--- src/rtl/speck_encrypt_core.sv ---
// speck_encrypt_core
//   SPECK128/128 encryption datapath plus round controller. Applies one SPECK
//   round per cycle in ROUND, and between rounds asks the external
//   key_schedule block for the next round key.
//
// Ports
//   clk, rst_n             clock, async active-low reset
//   in_valid/in_ready      block-in handshake; pt_in = {x,y}, key_in = {K,L}
//   out_valid/out_ready    block-out handshake; ct_out = {x,y} after all rounds
//   ks_key, ks_round_ctr   key state and round index presented to key_schedule
//   ks_start               one-cycle request pulse to key_schedule
//   ks_out_key             next key state {K,L} from key_schedule
//   ks_finished            key_schedule done; only a 0->1 edge in KS_WAIT counts
//   state_dbg              current FSM state, debug only
module speck_encrypt_core #(
  parameter int BLOCK_SIZE = 64,
  parameter int KEY_SIZE   = 128,
  parameter int NUM_ROUNDS = 32,
  parameter int ALPHA      = 8,
  parameter int BETA       = 3
) (
  input  logic                    clk,
  input  logic                    rst_n,
  input  logic                    in_valid,
  output logic                    in_ready,
  input  logic [2*BLOCK_SIZE-1:0] pt_in,
  input  logic [KEY_SIZE-1:0]     key_in,
  output logic                    out_valid,
  input  logic                    out_ready,
  output logic [2*BLOCK_SIZE-1:0] ct_out,
  output logic [KEY_SIZE-1:0]     ks_key,
  output logic [BLOCK_SIZE-1:0]   ks_round_ctr,
  output logic                    ks_start,
  input  logic [KEY_SIZE-1:0]     ks_out_key,
  input  logic                    ks_finished,
  output logic [2:0]              state_dbg
);

  localparam int RND_W = (NUM_ROUNDS > 1) ? $clog2(NUM_ROUNDS) : 1;
  localparam logic [RND_W-1:0] LAST_RND = RND_W'(NUM_ROUNDS - 1);

  typedef enum logic [2:0] {
    IDLE    = 3'd0,
    ROUND   = 3'd1,
    KS_REQ  = 3'd2,
    KS_WAIT = 3'd3,
    DONE    = 3'd4
  } state_t;

  state_t                  state, state_nxt;
  logic [BLOCK_SIZE-1:0]   x, y;
  logic [KEY_SIZE-1:0]     kstate;
  logic [RND_W-1:0]        rnd;
  logic                    ks_fin_d;

  logic [BLOCK_SIZE-1:0]   rk, x_ror, y_rol, x_nxt, y_nxt;
  logic [RND_W-1:0]        rnd_prev;
  logic                    accept, ks_edge, last_rnd, out_fire;

  // One SPECK round on the current state; the sum wraps mod 2^BLOCK_SIZE.
  assign rk       = kstate[KEY_SIZE-1 -: BLOCK_SIZE];
  assign x_ror    = (x >> ALPHA) | (x << (BLOCK_SIZE - ALPHA));
  assign y_rol    = (y << BETA) | (y >> (BLOCK_SIZE - BETA));
  assign x_nxt    = (x_ror + y) ^ rk;
  assign y_nxt    = y_rol ^ x_nxt;

  assign accept   = in_valid & in_ready;
  assign out_fire = out_valid & out_ready;
  assign last_rnd = (rnd == LAST_RND);
  // key_schedule is not reset, so a finished level left over from an earlier
  // request must not be mistaken for completion: only a fresh edge counts.
  assign ks_edge  = ks_finished & ~ks_fin_d;
  // rnd has already advanced past the round just applied when KS_REQ runs.
  assign rnd_prev = rnd - RND_W'(1);

  assign state_dbg = state;

  always_ff @(posedge clk or negedge rst_n) begin
    if (!rst_n) state <= IDLE;
    else        state <= state_nxt;
  end

  always_comb begin
    state_nxt = state;
    case (state)
      IDLE:    if (accept)   state_nxt = ROUND;
      ROUND:   state_nxt = last_rnd ? DONE : KS_REQ;
      KS_REQ:  state_nxt = KS_WAIT;
      KS_WAIT: if (ks_edge)  state_nxt = ROUND;
      DONE:    if (out_fire) state_nxt = IDLE;
      default: state_nxt = IDLE;
    endcase
  end

  always_ff @(posedge clk or negedge rst_n) begin
    if (!rst_n) begin
      in_ready     <= 1'b1;
      out_valid    <= 1'b0;
      ks_start     <= 1'b0;
      ct_out       <= '0;
      ks_key       <= '0;
      ks_round_ctr <= '0;
      rnd          <= '0;
      x            <= '0;
      y            <= '0;
      kstate       <= '0;
      ks_fin_d     <= 1'b0;
    end else begin
      ks_fin_d <= ks_finished;
      ks_start <= 1'b0;
      case (state)
        IDLE: begin
          if (accept) begin
            x        <= pt_in[2*BLOCK_SIZE-1 -: BLOCK_SIZE];
            y        <= pt_in[BLOCK_SIZE-1:0];
            kstate   <= key_in;
            rnd      <= '0;
            in_ready <= 1'b0;
          end
        end
        ROUND: begin
          x <= x_nxt;
          y <= y_nxt;
          if (last_rnd) begin
            ct_out    <= {x_nxt, y_nxt};
            out_valid <= 1'b1;
          end else begin
            rnd <= rnd + RND_W'(1);
          end
        end
        KS_REQ: begin
          ks_key       <= kstate;
          ks_round_ctr <= {{(BLOCK_SIZE-RND_W){1'b0}}, rnd_prev};
          ks_start     <= 1'b1;
        end
        KS_WAIT: begin
          if (ks_edge) kstate <= ks_out_key;
        end
        DONE: begin
          if (out_fire) begin
            out_valid <= 1'b0;
            in_ready  <= 1'b1;
          end
        end
        default: ;
      endcase
    end
  end

endmodule

--- config.mk ---
export PLATFORM = ihp-sg13g2
export DESIGN_NAME = speck_encrypt_core
export DESIGN_NICKNAME = d
export VERILOG_FILES = /design/src/rtl/speck_encrypt_core.sv
export SDC_FILE = /design/constraint.sdc
export NUM_CORES = 1
export LEC_CHECK = 0
export BUFFER_PORTS_ARGS = -buffer_cell sg13g2_buf_2
export CELL_PAD_IN_SITES_DETAIL_PLACEMENT = 0
export CELL_PAD_IN_SITES_GLOBAL_PLACEMENT = 1
export CORE_MARGIN = 18
export CORE_UTILIZATION = 39
export DETAILED_ROUTE_END_ITERATION = 6
export GPL_TIMING_DRIVEN = 0
export PLACE_DENSITY_LB_ADDON = 0.1
export SYNTH_ARGS = -nofsm -noshare
export SYNTH_HDL_FRONTEND = slang
export SYNTH_SLANG_ARGS = --single-unit
export TNS_END_PERCENT = 100
--- constraint.sdc ---
create_clock -name clk -period 2.2 [get_ports clk]
set_input_delay 0.11 -clock clk [delete_from_list [all_inputs] [get_ports clk]]
set_output_delay 0.11 -clock clk [all_outputs]
set_load 0.02 [all_outputs]
==> impl_metrics.env, run 1 <==
export IMPL_status="complete, but fails checks"
export IMPL_failed_checks="max-fanout violations, negative setup slack"
export IMPL_pin_count=715
export IMPL_synth_comb_area_leader="compound AO/OA/AOI/OAI gates"
export IMPL_worstSetupEndpointType="flop"
export IMPL_critPathArrivalTime_ns=2.85
export IMPL_placed_cell_area_um2=59600
export IMPL_drv_fanout=1
export IMPL_synth_seq_cells=529
export IMPL_r2r_slack_ns=-0.45
export IMPL_grt_max_degree=17
export IMPL_clk_latency_ns=0.34
export IMPL_synthXorXnorAreaFrac=0.0725
export IMPL_cts_buffer_depth=3
export IMPL_crit_fanout=4
export IMPL_synth_compound_area_frac=0.177
export IMPL_post_route_min_period_ns=2.65
export IMPL_syn_to_final_growth_pct=41.3
export IMPL_cts_root_buffer="buf_16"
export IMPL_cts_htree_levels=4
export IMPL_die_w_um=399
export IMPL_drc=0
export IMPL_synthCells=3088
export IMPL_antenna_found_initial=2
export IMPL_first_pass_iters=5
export IMPL_yosysSeqAreaShare=0.505
export IMPL_fp_dieArea_um2=159000
export IMPL_holdPathEnd="kstate[91]"
export IMPL_drv_cap=0
export IMPL_diodes=0
export IMPL_tightest_slew_ns=0.453
export IMPL_synthMuxAreaShare=0.0485
export IMPL_worstPathRequired_ns=2.40
export IMPL_port_buffers=655
export IMPL_worstSetupPathType="flop to flop"
export IMPL_initial_core_util=0.395
export IMPL_cts_tree="done"
export IMPL_metal2Wirelength_um=84300
export IMPL_dp_slack_ns=-1.09
export IMPL_worst_slack_ns=-0.445
export IMPL_wl_metal4_um=4900
export IMPL_rsz0062_at_grt="yes"
export IMPL_hold_depth=4
export IMPL_yosysWarningCount=1
export IMPL_fmaxAchievable_ghz=0.378
export IMPL_synthesis_area_um2=51300
export IMPL_clk_pin_slew_ns=0.03
export IMPL_stdcell_area_um2=72500
export IMPL_numClockSinks=529
export IMPL_wl_per_cell_um=37.4
export IMPL_drtIter0Drc=1719
export IMPL_core_area_um2=130000
export IMPL_cts_buffers=84
export IMPL_fin_skew_ns=0.0108
export IMPL_fillers=7160
export IMPL_setup_viol=175
export IMPL_avgViaCountPerCell=5.96
export IMPL_worstHoldPathType="primary input to flop"
export IMPL_gr_total_overflow=0
export IMPL_drtAntennaViolNets=0
export IMPL_r2r_end="y[62]"
export IMPL_rows=95
export IMPL_ys_types=37
export IMPL_taps=0
export IMPL_drive_above_1_share=0.218
export IMPL_grt_use_total=0.140
export IMPL_finalMaxSlewViolations=0
export IMPL_wl_metal3_um=87500
export IMPL_num_vias=28200
export IMPL_place_gp_congestion=0.593
export IMPL_grt_pass1_vias=29500
export IMPL_finalCritPeriodShare=1.20
export IMPL_slew_headroom=0.819
export IMPL_hold_start="key_in[91]"
export IMPL_hold_violations=0
export IMPL_reg2reg_depth=18
export IMPL_fin_nets=5110
export IMPL_yosys_area_share_simple=0.132
export IMPL_place_hpwl_um=139000
export IMPL_die_h_um=399
export IMPL_routed_wl_um=177000
export IMPL_grt_pass1_wl_um=246000
export IMPL_start_kind="flop"
export IMPL_avgSynthCellArea_um2=16.6
export IMPL_r2r_start="y[5]"
## how the worst max path moves through the flow
stage / startpoint / endpoint / slack [ns]
2_1_floorplan: y[12] / y[59] / 0.01
3_3_place_gp: rst_n / ct_out[18] / -5.03
3_5_place_dp: state_dbg[2] / ct_out[50] / -1.09
4_1_cts: y[3] / y[62] / -0.35
5_1_grt: y[5] / y[55] / -0.62
6_report: y[5] / y[62] / -0.45
## metal layers
layer	GRT usage	part of all wire	up-vias
Metal5	0	0.00061	-
Metal4	0.00156	0.028	8
Metal3	0.251	0.49	633
Metal2	0.313	0.48	13400
Metal1	-	-	14200
## Yosys cell counts
cell	count	area, µm²
nor4_1	16	174
a22oi_1	95	1030
buf_4	15	218
nand2b_1	15	136
xor2_1	67	973
or4_1	4	58.1
a221oi_1	80	1160
o21ai_1	305	2770
a21oi_1	396	3590
buf_8	6	142
nor2b_1	164	1490
nand3b_1	6	76.2
and2_1	26	236
nand3_1	46	417
tielo	1	7.26
inv_1	66	359
and3_1	4	50.8
and4_1	4	58.1
nand2_2	2	21.8
a21o_1	38	483
nand2_1	197	1430
a21oi_2	2	29.0
nor3_2	3	49.0
nor2_2	3	32.7
or3_1	6	76.2
nand4_1	9	98.0
mux2_1	137	2490
xnor2_1	189	2740
buf_16	1	45.4
nor2_1	260	1890
or2_1	14	127
nor4_2	3	65.3
and3_2	1	12.7
buf_2	19	172
dfrbpq_1	529	25900
buf_1	326	2370
nor3_1	33	299
## worst max-delay path, stage by stage, from the launching register on
cell	delay, ns
dfrbpq_2	0.20
xnor2_1	0.14
buf_1	0.11
nor4_2	0.13
a221oi_1	0.09
buf_2	0.12
a221oi_1	0.22
buf_4	0.17
buf_1	0.07
o21ai_1	0.06
buf_4	0.10
a221oi_1	0.15
buf_2	0.15
a21o_2	0.15
a22oi_1	0.11
nor3_2	0.10
xnor2_1	0.19
xor2_1	0.18
o21ai_1	0.07
## through the flow
step	instances	setup TNS, ns	utilization	hold slack [ns]
5_1_grt	4734	-71.35	0.558	0.00449
3_5_place_dp	4072	-192.69	0.459	0.216
2_1_floorplan	3146	0	-	0.142
6_report	4734	-43.11	0.558	0.0481
3_3_place_gp	3801	-2587.92	0.444	0.213
4_1_cts	4696	-34.46	0.552	0.0000961
## registers in the layout (all words and copies together) (netlist names)
name,flops
ct_out,128
ks_key,128
kstate,128
x,64
y,64
ks_round_ctr,5
rnd,5
state_dbg,3
in_ready,1
ks_fin_d,1
ks_start,1
out_valid,1
## layout make-up
| cell class | count | area (µm²) | share of cell area |
|---|---|---|---|
| plain buffers | 347 | 2740 | 0.0379 |
| repair buffers | 1509 | 16200 | 0.224 |
| flip-flops and latches | 529 | 25900 | 0.358 |
| clock buffers | 98 | 4450 | 0.0613 |
| tie cells | 59 | 428 | 0.00591 |
| multi-input cells | 2125 | 22300 | 0.308 |
| inverters | 66 | 359 | 0.00496 |
| clock inverters | 1 | 5.44 | 0.0000751 |
## cells in the final DEF (no fill, tap or decap), types with 136 or more instances in the layout
cell,instances
dfrbpq_1,519
o21ai_1,305
xnor2_1,189
dlygate4sd3_1,361
buf_1,629
nand2_1,190
nor2b_1,162
a21oi_1,378
nor2_1,259
buf_2,798
mux2_1,136
## repair_timing
action / in CTS / in global routing
pin swaps: 133 / 122
hold endpoints to repair: 256 / 0
hold buffers: 361 / 0
setup buffers: 191 / 81
resized for setup: 165 / 112
setup endpoints to repair: 396 / 410
## cell families (layout without fill, tap and decap cells)
logic type	count (synthesis)	count (layout)
buffers and inverters	433	2021
other	1	59
muxes	137	137
xor gates and xnor gates	256	256
and+or+nand+nor	816	816
AOI/OAI and AO/OA	916	916
DFF	529	529
Power of run 1 is not shown: default switching activity piles up to over one toggle a cycle in this logic, so the estimate is an artifact.
==> inputs of run 2 (changes only) <==
--- a/config.mk
+++ b/config.mk
@@ -5,10 +5,10 @@
 export SDC_FILE = /design/constraint.sdc
 export NUM_CORES = 1
 export LEC_CHECK = 0
+export ABC_CLOCK_PERIOD_IN_PS = 2200
 export BUFFER_PORTS_ARGS = -buffer_cell sg13g2_buf_2
 export CELL_PAD_IN_SITES_DETAIL_PLACEMENT = 0
 export CELL_PAD_IN_SITES_GLOBAL_PLACEMENT = 1
-export CORE_MARGIN = 18
 export CORE_UTILIZATION = 39
 export DETAILED_ROUTE_END_ITERATION = 6
 export GPL_TIMING_DRIVEN = 0
==> run 2 against run 1 <==
Compared with the run above:
- the flow still finishes with violations (max-fanout violations, negative setup slack)
- final cell count up 0.23%
- hold slack worse by 0.0050 ns
- cell area down 0.10%
- flip-flop and latch count unchanged
- global-route usage about the same
- wire length down 0.20%
- via count about the same
- highest routed layer unchanged
- register-to-register slack better by 0.03 ns
- largest cell class unchanged
- core utilization down 0.056 points
- sequential share of layout area about the same
==> impl_metrics.env, run 2 (synthesis results as in run 1) <==
export IMPL_hold_violations=0
export IMPL_drv_cap=0
export IMPL_status="complete, but fails checks"
export IMPL_failed_checks="max-fanout violations, negative setup slack"
export IMPL_worstPathRequired_ns=2.42
export IMPL_numClockSinks=529
export IMPL_core_area_um2=130000
export IMPL_first_pass_iters=5
export IMPL_die_w_um=398
export IMPL_mostFrequentLayoutCell="buf_2"
export IMPL_final_cell_mix="810 x buf_2, 641 x buf_1, 515 x dfrbpq_1"
export IMPL_whs_ns=0.0431
export IMPL_syn_to_final_growth_pct=41.2
export IMPL_die_h_um=398
export IMPL_cp_num_buf_inv=5
export IMPL_cpMostUsedCell="buf_2"
export IMPL_grt_pass1_vias=29300
export IMPL_setup_viol=166
export IMPL_crit_fanout=8
export IMPL_wl_per_cell_um=37.2
export IMPL_clk_latency_ns=0.34
export IMPL_drtIter0Drc=1599
export IMPL_place_hpwl_um=139000
export IMPL_clk_pin_slew_ns=0.03
export IMPL_critical_path_cell_chain="buf_4, buf_1, xnor2_1, buf_2, nor4_2, nand2_2, nor3_2, nor4_1, a221oi_1, buf_2, a21o_2, a21o_1, xnor2_1, xor2_1, buf_2, o21ai_1"
export IMPL_diodes=0
export IMPL_post_route_min_period_ns=2.62
export IMPL_rsz0062_at_grt="yes"
export IMPL_grt_pass1_wl_um=246000
export IMPL_fp_dieArea_um2=158000
export IMPL_drtAntennaViolNets=0
export IMPL_worstSetupPathType="flop to flop"
export IMPL_start_kind="flop"
export IMPL_cts_buffer_depth=3
export IMPL_drv_fanout=1
export IMPL_port_buffers=655
export IMPL_pin_count=715
export IMPL_final_setup_tns_ns=-34.01
export IMPL_top_regs="ct_out: 128 flops, ks_key: 128 flops, kstate: 128 flops"
export IMPL_grt_use_total=0.140
export IMPL_gr_total_overflow=0
export IMPL_cts_tree="done"
export IMPL_finalCritPeriodShare=1.19
export IMPL_num_vias=28300
export IMPL_fin_nets=5121
export IMPL_worst_slack_ns=-0.418
export IMPL_cts_htree_levels=4
export IMPL_max_stage_delay_ns=0.25
export IMPL_critPathArrivalTime_ns=2.84
export IMPL_taps=0
export IMPL_drive_above_1_share=0.216
export IMPL_worstSetupEndpointType="flop"
export IMPL_finalMaxSlewViolations=0
export IMPL_cts_buffers=84
export IMPL_tightest_slew_ns=0.446
export IMPL_avgViaCountPerCell=5.95
export IMPL_dp_slack_ns=-1.11
export IMPL_antenna_found_initial=4
export IMPL_r2r_slack_ns=-0.42
export IMPL_worstHoldPathType="primary input to flop"
export IMPL_grt_max_degree=17
export IMPL_initial_core_util=0.395
export IMPL_slew_headroom=0.822
export IMPL_drc=0
export IMPL_rows=95
export IMPL_slowest_stage="nor3_2"
export IMPL_place_gp_congestion=0.596
export IMPL_fillers=7128
export IMPL_fin_skew_ns=0.00661
export IMPL_routed_wl_um=177000
export IMPL_fmaxAchievable_ghz=0.382
export IMPL_crit_family="buffers and inverters"
export IMPL_cts_root_buffer="buf_16"
[run 2: cell count changes in the layout (fill, tap and decap cells not counted), sizes merged]
| cell | before | now |
|---|---|---|
| buf | 1593 | 1595 |
| dlygate4sd3 | 361 | 370 |
[run 2: repair_timing]
action | in CTS | in global routing
hold buffers | 370 | 0
pin swaps | 128 | 112
hold endpoints to repair | 257 | 0
resized for setup | 137 | 108
setup buffers | 182 | 110
setup endpoints to repair | 379 | 392
[run 2: worst paths after layout]
check / start / endpoint / cells past startpoint
setup / recovery: x[39] / ct_out[48] / 16
hold reg to reg: ct_out[46] / ct_out[46] / 2
max in group asynchronous: rst_n / ks_key[78] / 6
hold / removal: key_in[91] / kstate[91] / 4
setup reg to reg: x[39] / ct_out[48] / 16
min in group asynchronous: rst_n / x[9] / 3
[run 2: stage by stage]
stage	util	area, µm²	std cells
floorplan	-	51700	3146
global placement	0.444	57600	3801
detailed placement	0.459	59600	4076
CTS	0.551	71600	4680
global route	0.557	72400	4745
finish	0.557	72400	4745
[run 2: tightest hold or removal path, cell delays in order]
cell and delay (ns):
buf_2 0.06, nor2b_1 0.07, a21oi_1 0.05, a21oi_1 0.06
[run 2: final cells by class]
type	count	area (µm²)	area share
Buffer	344	2730	0.0377
Clock buffer	98	4450	0.0614
Clock inverter	1	5.44	0.0000752
Inverter	66	359	0.00496
Multi-Input combinational cell	2125	22300	0.308
Sequential cell	529	25900	0.358
Tie cell	59	428	0.00591
Timing Repair Buffer	1523	16200	0.224
[run 2: layer usage]
| layer | up-vias | routed length, µm | GRT usage |
|---|---|---|---|
| Metal5 | - | 23 | 0 |
| Metal4 | 8 | 5100 | 0.00175 |
| Metal3 | 568 | 88000 | 0.252 |
| Metal2 | 13500 | 83500 | 0.311 |
| Metal1 | 14200 | - | - |
Power of run 2 is left out for the same reason.
